<file path="src/rtl/dnn_argmax_classifier.sv">
// Serial argmax over a parallel score vector with a valid/ready result handshake.
// Optional runner-up class and margin outputs are enabled by defining ARGMAX_RUNNER_UP_EN.
module dnn_argmax_classifier #(
  parameter int NumClasses = 2,
  parameter int BitSize    = 32,
  parameter bit Signed     = 1'b1,
  parameter int IdxW       = (NumClasses > 1) ? $clog2(NumClasses) : 1
) (
  input  logic                               clk,
  input  logic                               res,
  input  logic                               in_valid,
  input  logic [NumClasses-1:0][BitSize-1:0] in_data,
  input  logic                               in_done,
  output logic                               in_ready,
  output logic                               out_valid,
  output logic [IdxW-1:0]                    out_class,
  output logic [BitSize-1:0]                 out_score,
  output logic                               out_last,
  input  logic                               out_ready,
  output logic                               out_overrun
`ifdef ARGMAX_RUNNER_UP_EN
  ,
  output logic [IdxW-1:0]                    out_class2,
  output logic [BitSize-1:0]                 out_margin
`endif
);

  localparam logic [1:0] ST_IDLE   = 2'd0;
  localparam logic [1:0] ST_SCAN   = 2'd1;
  localparam logic [1:0] ST_RESULT = 2'd2;

  localparam logic [IdxW-1:0] LastIdx = IdxW'(NumClasses - 1);

  logic [1:0]                        state_q, state_d;
  logic [NumClasses-1:0][BitSize-1:0] vec_q, vec_d;
  logic                              done_q, done_d;
  logic [IdxW-1:0]                   i_q, i_d;
  logic [IdxW-1:0]                   idx_q, idx_d;
  logic [BitSize-1:0]                best_q, best_d;
  logic                              out_valid_q, out_valid_d;
  logic [IdxW-1:0]                   out_class_q, out_class_d;
  logic [BitSize-1:0]                out_score_q, out_score_d;
  logic                              out_last_q, out_last_d;
  logic                              overrun_q, overrun_d;
  logic [BitSize-1:0]                elem;
  logic                              new_max;
`ifdef ARGMAX_RUNNER_UP_EN
  logic [IdxW-1:0]                   idx2_q, idx2_d;
  logic [BitSize-1:0]                sec_q, sec_d;
  logic [IdxW-1:0]                   out_class2_q, out_class2_d;
  logic [BitSize-1:0]                out_margin_q, out_margin_d;
`endif

  function automatic logic gt(input logic [BitSize-1:0] a, input logic [BitSize-1:0] b);
    if (Signed) return $signed(a) > $signed(b);
    else        return a > b;
  endfunction

  // Decoded mux keeps the element select in range for any NumClasses.
  always_comb begin
    elem = '0;
    for (int unsigned k = 0; k < NumClasses; k++) begin
      if (i_q == IdxW'(k)) elem = vec_q[k];
    end
  end

  assign new_max  = gt(elem, best_q);
  assign in_ready = (state_q == ST_IDLE);

  always_comb begin
    state_d     = state_q;
    vec_d       = vec_q;
    done_d      = done_q;
    i_d         = i_q;
    idx_d       = idx_q;
    best_d      = best_q;
    out_valid_d = out_valid_q;
    out_class_d = out_class_q;
    out_score_d = out_score_q;
    out_last_d  = out_last_q;
    overrun_d   = overrun_q | (in_valid & ~in_ready);
`ifdef ARGMAX_RUNNER_UP_EN
    idx2_d       = idx2_q;
    sec_d        = sec_q;
    out_class2_d = out_class2_q;
    out_margin_d = out_margin_q;
`endif
    case (state_q)
      ST_IDLE: begin
        if (in_valid) begin
          vec_d  = in_data;
          done_d = in_done;
          best_d = in_data[0];
          idx_d  = '0;
          i_d    = IdxW'(1);
`ifdef ARGMAX_RUNNER_UP_EN
          sec_d  = '0;
          idx2_d = '0;
`endif
          if (NumClasses == 1) begin
            state_d     = ST_RESULT;
            out_valid_d = 1'b1;
            out_class_d = '0;
            out_score_d = in_data[0];
            out_last_d  = in_done;
`ifdef ARGMAX_RUNNER_UP_EN
            out_class2_d = '0;
            out_margin_d = '0;
`endif
          end else begin
            state_d = ST_SCAN;
          end
        end
      end
      ST_SCAN: begin
        if (new_max) begin
          best_d = elem;
          idx_d  = i_q;
        end
`ifdef ARGMAX_RUNNER_UP_EN
        // Element 1 always seeds second place unless it displaces the best.
        if (new_max) begin
          sec_d  = best_q;
          idx2_d = idx_q;
        end else if ((i_q == IdxW'(1)) || gt(elem, sec_q)) begin
          sec_d  = elem;
          idx2_d = i_q;
        end
`endif
        if (i_q == LastIdx) begin
          state_d     = ST_RESULT;
          out_valid_d = 1'b1;
          out_class_d = idx_d;
          out_score_d = best_d;
          out_last_d  = done_q;
`ifdef ARGMAX_RUNNER_UP_EN
          out_class2_d = idx2_d;
          out_margin_d = best_d - sec_d;
`endif
        end else begin
          i_d = i_q + IdxW'(1);
        end
      end
      ST_RESULT: begin
        if (out_ready) begin
          state_d     = ST_IDLE;
          out_valid_d = 1'b0;
        end
      end
      default: begin
        state_d     = ST_IDLE;
        out_valid_d = 1'b0;
      end
    endcase
  end

  always_ff @(posedge clk or posedge res) begin
    if (res) begin
      state_q     <= ST_IDLE;
      vec_q       <= '0;
      done_q      <= 1'b0;
      i_q         <= '0;
      idx_q       <= '0;
      best_q      <= '0;
      out_valid_q <= 1'b0;
      out_class_q <= '0;
      out_score_q <= '0;
      out_last_q  <= 1'b0;
      overrun_q   <= 1'b0;
`ifdef ARGMAX_RUNNER_UP_EN
      idx2_q       <= '0;
      sec_q        <= '0;
      out_class2_q <= '0;
      out_margin_q <= '0;
`endif
    end else begin
      state_q     <= state_d;
      vec_q       <= vec_d;
      done_q      <= done_d;
      i_q         <= i_d;
      idx_q       <= idx_d;
      best_q      <= best_d;
      out_valid_q <= out_valid_d;
      out_class_q <= out_class_d;
      out_score_q <= out_score_d;
      out_last_q  <= out_last_d;
      overrun_q   <= overrun_d;
`ifdef ARGMAX_RUNNER_UP_EN
      idx2_q       <= idx2_d;
      sec_q        <= sec_d;
      out_class2_q <= out_class2_d;
      out_margin_q <= out_margin_d;
`endif
    end
  end

  assign out_valid   = out_valid_q;
  assign out_class   = out_class_q;
  assign out_score   = out_score_q;
  assign out_last    = out_last_q;
  assign out_overrun = overrun_q;
`ifdef ARGMAX_RUNNER_UP_EN
  assign out_class2  = out_class2_q;
  assign out_margin  = out_margin_q;
`endif

endmodule
</file>
<file path="config.mk">
export PLATFORM = ihp-sg13g2
export DESIGN_NAME = dnn_argmax_classifier
export DESIGN_NICKNAME = d
export VERILOG_FILES = /design/src/rtl/dnn_argmax_classifier.sv
export SDC_FILE = /design/constraint.sdc
export NUM_CORES = 1
export LEC_CHECK = 0
export BUFFER_PORTS_ARGS = -buffer_cell sg13g2_buf_1
export CORE_UTILIZATION = 62
export CTS_BUF_LIST = sg13g2_buf_16
export DETAILED_ROUTE_END_ITERATION = 7
export PLACE_DENSITY_LB_ADDON = 0.2
export SLEW_MARGIN = 20
export SYNTH_ARGS = -nofsm -noshare
export SYNTH_HDL_FRONTEND = slang
export SYNTH_SLANG_ARGS = --single-unit
</file>
<file path="constraint.sdc">
create_clock -name clk -period 8.3 [get_ports clk]
set_input_delay 0.415 -clock clk [delete_from_list [all_inputs] [get_ports clk]]
set_output_delay 0.415 -clock clk [all_outputs]
set_load 0.03 [all_outputs]
</file>
# Word-level counts from Yosys, hierarchy flattened
# Cells that the tools add are included.
# totals
reg_bits	137
in_bits	69
word_cells	46
# classes
addsub	1
order_cmp	1
eq_ne	5
muxes	17
bitwise	3
reduce_logical	7
# op_table
cell	n
$mux W32	3
$pmux W32 S2	1
$gt A32 B32 Y1	1
$mux W1	6
$mux W2	3
$ne A2 B2 Y1 const B	3
$pmux W2 S3	1
$reduce_and A2 Y1	3
$reduce_and A3 Y1	2
$pmux W1 S2	2
$pmux W1 S3	1
$eq A2 B1 Y1 const B	1
$eq A2 B2 Y1 const B	1
$logic_not A2 Y1	1
$reduce_bool A2 Y1	1
$add A1 B1 Y1 const B	1
$and A1 B1 Y1	1
$not A1 Y1	1
$or A1 B1 Y1	1

# Longest topological paths before layout
# Gate-level depths: netlist of run 1.
# logic_depth
ltp_word	4
mapped_depth	15
ltp_nobuf	9

# Worst setup path before layout of run 1
# No wires, ideal clock.
# synth_timing
kind	flip-flop to flip-flop
from	reg i_q
to	reg best_q[8]
t_arrival_ns	1.687
path_slack_ns	6.475
stages_incl_launch_ff	15
cell_sequence	dfrbpq_1 > buf_16 > buf_16 > mux2_2 > a22oi_1 > o21ai_1 > or4_1 > nor3_2 > a21o_1 > buf_8 > nor2_2 > and2_2 > buf_8 > buf_16 > a221oi_1
# synth_between
elab_chain_cells	4
# synth_lines
element	line_no	rtl
from (decl)	37	logic [IdxW-1:0] i_q, i_d;
from (signal assigned)	180	i_q <= i_d;
$mux W32 *	63	if (i_q == IdxW'(k)) elem = vec_q[k];
$gt A32 B32 Y1	55	if (Signed) return $signed(a) > $signed(b);
$mux W32 *	116	if (new_max) begin
$pmux W32 S2 *	88	case (state_q)
to (signal assigned)	182	best_q <= best_d;
to (decl)	39	logic [BitSize-1:0] best_q, best_d;
# Mark *: on every way between the ends. The rest lies on a longest branch, timed or not.
# A chain may end at the register's enable or synchronous reset.

# Final worst setup path of run 1
# layout_timing
from	reg i_q
to	reg best_q[3]
# Same word-level chain as after synthesis.

==> results of run 1 <==
-- cell type report --
cell class | instances | area, um^2 | share of cell area [%]
Sequential cell | 137 | 6710 | 41.3
Multi-Input combinational cell | 493 | 5610 | 34.5
Clock buffer | 49 | 2220 | 13.7
Timing Repair Buffer | 185 | 1340 | 8.27
Inverter | 56 | 310 | 1.91
Clock inverter | 9 | 49.0 | 0.302
-- metrics by stage --
step | cell area [um^2] | worst slack [ps]
after CTS | 16200 | 5120
after global placement | 14000 | 5430
after global routing | 16200 | 4870
after detailed placement | 14000 | 5140
after floorplan | 13300 | 5340
final | 16200 | 5040
-- path summary, 6_finish.rpt --
| check | slack, ps | cells past startpoint | to | startpoint |
|---|---|---|---|---|
| hold / removal | 290 | 2 | out_score[31]$_DFFE_PP0P_ | out_score[31]$_DFFE_PP0P_ |
| setup reg to reg | 5040 | 15 | best_q[3]$_DFFE_PP0P_ | i_q$_DFFE_PP0P_ |
| max in group asynchronous | 6620 | 7 | vec_q[41]$_DFFE_PP0P_ | res |
| min in group asynchronous | 440 | 2 | vec_q[63]$_DFFE_PP0P_ | res |
| setup / recovery | 5040 | 15 | best_q[3]$_DFFE_PP0P_ | i_q$_DFFE_PP0P_ |
| hold reg to reg | 290 | 2 | out_score[31]$_DFFE_PP0P_ | out_score[31]$_DFFE_PP0P_ |
-- worst reg2reg max path: cells and delay by family (launching register included) --
| family | cells | stage delay (ps) |
|---|---|---|
| buf+inv | 6 | 1290 |
| simple gates | 4 | 700 |
| flops | 1 | 290 |
| mux | 1 | 270 |
| compound gates | 4 | 550 |
-- power by group through the flow --
stage	sequential, mW	combinational [mW]	clock (mW)
CTS	1.50	0.991	1.15
detailed placement	1.50	0.973	0
global placement	1.50	0.941	0
global route	1.53	1.09	1.18
finish	1.50	1.00	1.15
floorplan	1.52	0.703	0
-- cells in the mapped netlist, types with 7 or more instances --
cell type	count	area, um^2
xnor2_1	20	290
buf_1	33	240
inv_1	55	299
a21o_1	11	140
a21oi_1	21	191
a22oi_1	9	97.6
nand4_1	33	359
mux2_1	89	1610
or2_1	7	63.5
and2_1	18	163
nand2_1	76	552
nor2_1	53	385
buf_8	9	212
dfrbpq_1	137	6710
o21ai_1	18	163
nand3_1	66	599
a221oi_1	37	537
-- sequential cells by signal (all words and copies together), names as in the netlist --
register     count
best_q          32
out_last         1
out_overrun      1
vec_q           64
done_q           1
out_valid        1
state_q          2
i_q              1
out_class        1
out_score       32
idx_q            1
-- cell families (layout without fill, tap and decap cells) --
kind of cell / count (synthesis) / count (layout) / share of synthesized area, %
buffers and inverters: 107 / 299 / 7.22
xor gates and xnor gates: 20 / 20 / 2.19
DFF: 137 / 137 / 50.5
AOI/OAI and AO/OA: 97 / 97 / 8.61
muxes: 94 / 94 / 12.9
and+or+nand+nor: 282 / 282 / 18.5
-- metal layers --
layer / global-route usage (%) / vias to the layer above / part of all wire (%)
Metal5: 0 / - / 0
Metal4: 0.601 / 0 / 6.0
Metal3: 17.9 / 274 / 43
Metal2: 30.7 / 3069 / 51
Metal1: - / 3083 / -
==> results.yml, run 1 <==
worst_setup_path:
  worst_path_max_delay_cell: "nand3_1"
  cp-end-kind: "register"
  critPathBufInv: 6
  worstPathRequired_ps: 8430
  criticalPathCategory: "reg -> reg"
  critPathLaunchType: "register"
  cp_slowest_stage_delay_ps: 330
  crit_top_cell: "buf_1"
  path_max_fanout: 8
  cp.arrival_ps: 3400
  path_cells: "buf_1, buf_1, buf_1, mux2_1, a22oi_1, a221oi_1, nor4_1, nor2_1, a221oi_1, nand3_1, buf_1, and2_2, buf_1, buf_1, a221oi_1"
  cp_top_family: "buffers and inverters"
clock_network:
  cts_tree: "built"
  clock_latency_ps: 290
  clk_path_buf_depth: 3
  cts-resized-gates: 0
  htree_levels: 5
  cts_buffers: 49
  clk_pin_slew_ps: 20
  clock_tree.root_cell: "buf_16"
  hold_buffers: 0
  postCtsSetupRepairBufs: 0
  cts_sinks: 137
finish:
  stdcell_count: 929
  n_antenna_cell: 0
  drive_gt1_share_pct: 6.57
  final_cell_mix: "buf_1 (185), dfrbpq_1 (137), mux2_1 (89)"
  final_common_cell: "buf_1"
  nFillCells: 821
  fin_util_pct: 77.5
  syn2layout_area_growth_pct: 22.3
  fin_nets: 991
detailed_routing:
  drc: 0
  antenna_left: 0
  drt_iter0_markers: 452
  drtPass1Iterations: 5
  post_drt_wl_per_cell_um: 31.3
  viasPerCell: 6.92
  route.metal3.wl_um: 12400
  wl_metal2_um: 14900
  metal4_length_um: 1740
  wirelength_um: 29100
  vias: 6426
global_route:
  grt-ovfl-total: 0
  grt_pass1_vias: 6581
  grt_use_total_pct: 11.9
  grt_max_degree: 17
  antenna_found_initial: 0
  grt_pass1_wl_um: 45600
power:
  power.internal_mw: 2.61
  p_comb_share_pct: 27.4
  peakVddDrop_mv: 4.66
  seq_power_share_pct: 41.2
  clkPwrFrac_pct: 31.4
  power.switching_mw: 1.04
  p_per_area_nw_per_um2: 225
  finalPower_mw: 3.65
  swShare_pct: 28.6
  p_leak_nw: 436
floorplanning:
  core_um2: 21000
  num_io_pins: 106
  die_h_um: 181
  num_rows: 38
  dieArea_um2: 32900
  start_util_pct: 63.3
  taps: 0
  die_w_um: 181
sta:
  hold_viol: 0
  fin_crit_sh_pct: 39.3
  setup_violations: 0
  skew_ps: 11.4
  tns_ps: 0
  slew_viol_final: 0
  layout_min_cycle_time_ps: 3260
  drv_fanout: 1
  rsz0062_at_grt: "no"
  max_freq_mhz: 306
  worst_pin_slew_ps: 324
  relSlewSlack_pct: 87.1
  hold_ws_ps: 293
yosys:
  ys_warn_count: 1
  synth-seq-area-share_pct: 50.5
  synth-main-ff-cell: "dfrbpq_1"
  yosys_register_bits: 137
  synth_nets: 806
  syn-instance-count: 737
  syn_area_um2: 13300
  avgSynthCellArea_um2: 18.0
  yosysUniqueCellTypes: 35
min_path:
  min_path_type: "reg -> reg"
placement:
  gp_congestion: 0.511
  dp.cells: 871
  io_buffer_count: 105
  dp_hpwl_um: 21500
run_status:
  status: "complete, but fails checks"
  violations: "fanout limit"
job:
  maxCapViolations: 0
Note: power is estimated with default switching activity, not from simulation.
==> run 2, diff against run 1 <==
--- a/config.mk
+++ b/config.mk
@@ -6,7 +6,7 @@
 export NUM_CORES = 1
 export LEC_CHECK = 0
 export BUFFER_PORTS_ARGS = -buffer_cell sg13g2_buf_1
-export CORE_UTILIZATION = 62
+export CORE_UTILIZATION = 52
 export CTS_BUF_LIST = sg13g2_buf_16
 export DETAILED_ROUTE_END_ITERATION = 7
 export PLACE_DENSITY_LB_ADDON = 0.2
==> constraint.sdc (replaced) <==
create_clock -name clk -period 2.9 [get_ports clk]
set_input_delay 0.145 -clock clk [delete_from_list [all_inputs] [get_ports clk]]
set_output_delay 0.145 -clock clk [all_outputs]
set_load 0.03 [all_outputs]
==> run 2 against run 1 <==
Compared with the run above: the flow still finishes with violations (fanout limit); core utilization decreased by 11 points; power increased to 2.8 times the previous value; clock-buffer cell count unchanged; clock power increased to 2.9 times the previous value; final area increased by 0.68%; sequential power increased to 2.8 times the previous value; via count decreased by 2.9%; critical path type unchanged; largest cell class unchanged.
==> results.yml, run 2 (synthesis gave the netlist of run 1 again) <==
global_route:
  grt_pass1_vias: 6470
  grt_max_degree: 17
  grt_pass1_wl_um: 44900
  grt-ovfl-total: 0
  grt_use_total_pct: 10.1
  antenna_found_initial: 0
clock_network:
  clk_path_buf_depth: 3
  cts_buffers: 49
  cts_tree: "built"
  cts_sinks: 137
  clock_latency_ps: 290
  clock_tree.root_cell: "buf_16"
  htree_levels: 5
  clk_pin_slew_ps: 20
floorplanning:
  die_h_um: 195
  dieArea_um2: 37900
  start_util_pct: 53.8
  num_rows: 41
  core_um2: 24700
  num_io_pins: 106
  die_w_um: 195
  taps: 0
power:
  p_leak_nw: 657
  p_per_area_nw_per_um2: 636
  peakVddDrop_mv: 14.5
detailed_routing:
  vias: 6237
  drtPass1Iterations: 4
  wirelength_um: 28500
  antenna_left: 0
  viasPerCell: 6.66
  post_drt_wl_per_cell_um: 30.4
  drc: 0
  drt_iter0_markers: 434
sta:
  tns_ps: 0
  slew_viol_final: 0
  fin_crit_sh_pct: 88.9
  drv_fanout: 1
  max_freq_mhz: 388
  rsz0062_at_grt: "no"
  setup_violations: 0
  skew_ps: 14.2
  hold_viol: 0
  relSlewSlack_pct: 86.9
  layout_min_cycle_time_ps: 2580
  worst_pin_slew_ps: 328
  hold_ws_ps: 50.7
worst_setup_path:
  crit_top_cell: "buf_1"
  path_max_fanout: 8
  r2r_end: "out_score[4]$_DFFE_PP0P_"
  criticalPathCategory: "reg -> reg"
  r2r_cells: 13
  path_cells: "buf_2, buf_1, mux2_1, xnor2_1, nand4_1, nand2b_1, nor3_1, a21o_1, buf_1, nor2_1, buf_1, nand3_1, nand4_1"
  worst_path_max_delay_cell: "dfrbpq_1"
  r2r_setup_slack_ps: 320
  startpoint: "i_q$_DFFE_PP0P_"
  cp.arrival_ps: 2720
  worstPathRequired_ps: 3040
  critPathLaunchType: "register"
  timing.rr.start: "i_q$_DFFE_PP0P_"
  cp-end-kind: "register"
  cp_slowest_stage_delay_ps: 290
finish:
  nFillCells: 1154
  drive_gt1_share_pct: 6.94
  final_cell_mix: "buf_1 (184), dfrbpq_1 (137), mux2_1 (89)"
  largest_reg_flops: 64
  final_area_um2: 16400
  n_antenna_cell: 0
  final_common_cell: "buf_1"
  stdcell_count: 937
  syn2layout_area_growth_pct: 23.2
  fin_util_pct: 66.2
  regMostFlops: "vec_q"
  fin_nets: 999
placement:
  dp_hpwl_um: 21600
  io_buffer_count: 105
  gp_congestion: 0.500
  dp.cells: 873
  postPlaceCellArea_um2: 14000
min_path:
  min_path_type: "in -> reg"
  min_to: "vec_q[59]$_DFFE_PP0P_"
  hold_path_depth: 2
  worstHoldStart: "in_data[59]"
run_status:
  status: "complete, but fails checks"
  violations: "fanout limit"
job:
  maxCapViolations: 0
[run 2: cell count changes in the layout (fill, tap and decap cells not counted), sizes merged]
cell	previous run	this run
buf	234	237
dlygate4sd3	0	5
[run 2: per-layer routing]
| metal | routed length, um | part of all wire, % | GRT usage, % |
|---|---|---|---|
| Metal4 | 1120 | 3.9 | 0.266 |
| Metal5 | 23 | 0.081 | 0 |
| Metal2 | 15000 | 53 | 25.4 |
| Metal3 | 12400 | 43 | 15.7 |
[run 2: cell type report]
class                      instances  area (um^2)  share of cell area (%)
timing repair buffer             193         1450                    8.89
multi-input combinational        493         5610                    34.3
clock inverter                     9         49.0                   0.300
sequential                       137         6710                    41.0
clock buffer                      49         2220                    13.6
inverter                          56          310                    1.90
[run 2: worst max-delay path by stage]
stage	endpoint	slack (ps)	depth (start not counted)
2_1_floorplan	best_q[0]$_DFFE_PP0P_	210	1
3_3_place_gp	best_q[9]$_DFFE_PP0P_	290	12
3_5_place_dp	best_q[10]$_DFFE_PP0P_	210	12
4_1_cts	best_q[21]$_DFFE_PP0P_	200	12
5_1_grt	best_q[3]$_DFFE_PP0P_	130	12
6_report	out_score[4]$_DFFE_PP0P_	320	13
[run 2: report_power, final]
group	switching, mW	internal [mW]
Clock	0.825	2.45
Sequential	0.434	3.84
Combinational	1.67	1.19
[run 2: metrics by stage]
stage / total power, mW / worst slack (ps)
6_report: 10.4 / 323
2_1_floorplan: 6.36 / 208
5_1_grt: 10.9 / 130
4_1_cts: 10.4 / 198
3_5_place_dp: 7.09 / 212
3_3_place_gp: 6.99 / 293
[run 2: critical path, delay by kind of cell, from the launching register on]
kind,cells,cell delay (ps)
AND/OR/NAND/NOR,6,890
XOR/XNOR,1,90
AO/OA/AOI/OAI,1,160
buffers and inverters,4,770
flip-flops,1,290
multiplexers,1,250
[run 2: repair_timing]
item | in CTS | in global routing
hold buffers | 0 | 5
setup endpoints to repair | 0 | 3
endpoints found under the hold margin | 0 | 5
setup buffers | 0 | 1
gates resized for setup | 0 | 0
==> run 3, diff against run 2 <==
--- a/config.mk
+++ b/config.mk
@@ -9,7 +9,7 @@
 export CORE_UTILIZATION = 52
 export CTS_BUF_LIST = sg13g2_buf_16
 export DETAILED_ROUTE_END_ITERATION = 7
-export PLACE_DENSITY_LB_ADDON = 0.2
+export PLACE_DENSITY = 0.76
 export SLEW_MARGIN = 20
 export SYNTH_ARGS = -nofsm -noshare
 export SYNTH_HDL_FRONTEND = slang
==> run 3 against run 2 <==
Compared with the run above: the run still ends with fanout limit unresolved; final area decreased by 0.51%; maximum frequency is 0.26% lower; non-clock buffer count fell by 7; power rose by 0.25%; sequential power about the same; first-iteration DRC count is 5.3% higher; final cell count down 0.75%; via count down 1.4%; clock power hardly changed; sequential share of layout area is 0.21 points higher; largest cell class unchanged; largest power group unchanged; highest routed layer unchanged.
==> results.yml, run 3 (synthesis gave the netlist of run 1 again) <==
worst_setup_path:
  path_cells: "buf_4, buf_4, buf_2, mux2_1, nor2_2, a221oi_1, o21ai_1, a221oi_1, o21ai_1, nand3_1, buf_1, buf_1, buf_1, nand3_1, nand4_1"
  path_max_fanout: 8
  worstPathRequired_ps: 3040
  worst_path_max_delay_cell: "dfrbpq_1"
  cp-end-kind: "register"
  criticalPathCategory: "reg -> reg"
  cp.arrival_ps: 2720
  critPathLaunchType: "register"
  cp_slowest_stage_delay_ps: 290
  crit_top_cell: "buf_1"
clock_network:
  cts_tree: "built"
  cts-resized-gates: 0
  cts_buffers: 49
  clock_latency_ps: 290
  clk_pin_slew_ps: 20
  hold_buffers: 0
  cts_sinks: 137
  postCtsSetupRepairBufs: 0
  clk_path_buf_depth: 3
  clock_tree.root_cell: "buf_16"
  htree_levels: 5
run_status:
  violations: "fanout limit"
  status: "complete, but fails checks"
finish:
  largest_reg_flops: 64
  syn2layout_area_growth_pct: 22.5
  fin_nets: 992
  multiInputGateArea_um2: 5610
  n_antenna_cell: 0
  drive_gt1_share_pct: 7.10
  final_common_cell: "buf_1"
  final_cell_mix: "buf_1 (181), dfrbpq_1 (137), mux2_1 (89)"
  regArea_um2: 6710
  final_area_um2: 16300
  nFillCells: 1149
  regMostFlops: "vec_q"
floorplanning:
  taps: 0
  num_io_pins: 106
  start_util_pct: 53.8
  die_w_um: 195
  core_um2: 24700
  num_rows: 41
  dieArea_um2: 37900
  die_h_um: 195
global_route:
  grt_pass1_wl_um: 44100
  grt_pass1_vias: 6435
  antenna_found_initial: 0
  grt_max_degree: 17
  grt_use_total_pct: 10.0
  grt-ovfl-total: 0
detailed_routing:
  drt_iter0_markers: 457
  wl_metal2_um: 14700
  route.metal3.wl_um: 12700
  wirelength_um: 28400
  metal4_length_um: 888
  drc: 0
  vias: 6147
  drtPass1Iterations: 5
  post_drt_wl_per_cell_um: 30.5
  viasPerCell: 6.61
  antenna_left: 0
sta:
  setup_violations: 0
  fin_crit_sh_pct: 89.1
  max_freq_mhz: 387
  tns_ps: 0
  hold_viol: 0
  rsz0062_at_grt: "no"
  worst_pin_slew_ps: 290
  skew_ps: 6.63
  drv_fanout: 1
  relSlewSlack_pct: 88.4
  slew_viol_final: 0
  layout_min_cycle_time_ps: 2580
power:
  seq_power_share_pct: 41.2
  peakVddDrop_mv: 7.46
  swShare_pct: 28.3
  power.internal_mw: 7.47
  power.switching_mw: 2.96
  p_comb_share_pct: 27.1
  clkPwrFrac_pct: 31.6
  p_per_area_nw_per_um2: 641
  p_leak_nw: 660
placement:
  dp_hpwl_um: 21100
  postPlaceCellArea_um2: 14000
  io_buffer_count: 105
  gp_congestion: 0.517
job:
  maxCapViolations: 0
min_path:
  min_path_type: "in -> reg"
==> run 3: changes by cell type in the layout (fill, tap and decap cells not counted) <==
cell           delta
dlygate4sd3_1     -5
buf_1             -3
buf_4             +2
buf_2             -1
==> run 3: area by class of cell <==
type | count | share of cell area, %
Clock buffer | 49 | 13.7
Clock inverter | 9 | 0.301
Inverter | 56 | 1.91
Multi-Input combinational cell | 493 | 34.5
Sequential cell | 137 | 41.2
Timing Repair Buffer | 186 | 8.42
==> run 3: layer usage <==
metal   global-route usage [%]  up-vias  part of all wire (%)
Metal1                       -     3091                     -
Metal2                    24.5     2883                    52
Metal3                    16.1      167                    45
Metal4                   0.278        6                   3.1
Metal5                       0        -                 0.099
==> run 3: path summary, 6_finish.rpt <==
kind	startpoint	endpoint	slack, ps	cells after the start
min	in_data[46]	vec_q[46]$_DFFE_PP0P_	40	2
max in group asynchronous	res	vec_q[47]$_DFFE_PP0P_	1720	6
min reg2reg	out_overrun$_DFF_PP0_	out_overrun$_DFF_PP0_	280	2
min in group asynchronous	res	done_q$_DFFE_PP0P_	280	2
max	i_q$_DFFE_PP0P_	out_score[7]$_DFFE_PP0P_	320	15
max reg2reg	i_q$_DFFE_PP0P_	out_score[7]$_DFFE_PP0P_	320	15
==> run 3: critical path, delay by kind of cell (launching register included) <==
kind / cells / cell delay [ps]
AOI/OAI and AO/OA: 4 / 450
DFF: 1 / 290
buffers and inverters: 6 / 1000
muxes: 1 / 210
and+or+nand+nor: 4 / 480
==> run 3: power groups by stage <==
stage               Combinational, mW  Clock (mW)  Sequential (mW)
global route                     3.10        3.40             4.38
CTS                              2.82        3.30             4.30
finish                           2.83        3.30             4.30
detailed placement               2.78           0             4.31
global placement                 2.72           0             4.30
floorplan                        2.01           0             4.35
==> run 3: per-stage QoR <==
stage | instances | hold WS, ps | total power [mW] | setup WS [ps] | util (%)
detailed placement | 872 | 272 | 7.08 | 428 | 56.7
CTS | 930 | 19.4 | 10.4 | 386 | 65.9
finish | 930 | 44.4 | 10.4 | 316 | 65.9
global placement | 872 | 271 | 7.02 | 528 | 56.7
global route | 930 | 3.45 | 10.9 | 146 | 65.9
floorplan | 737 | 264 | 6.36 | 208 | -
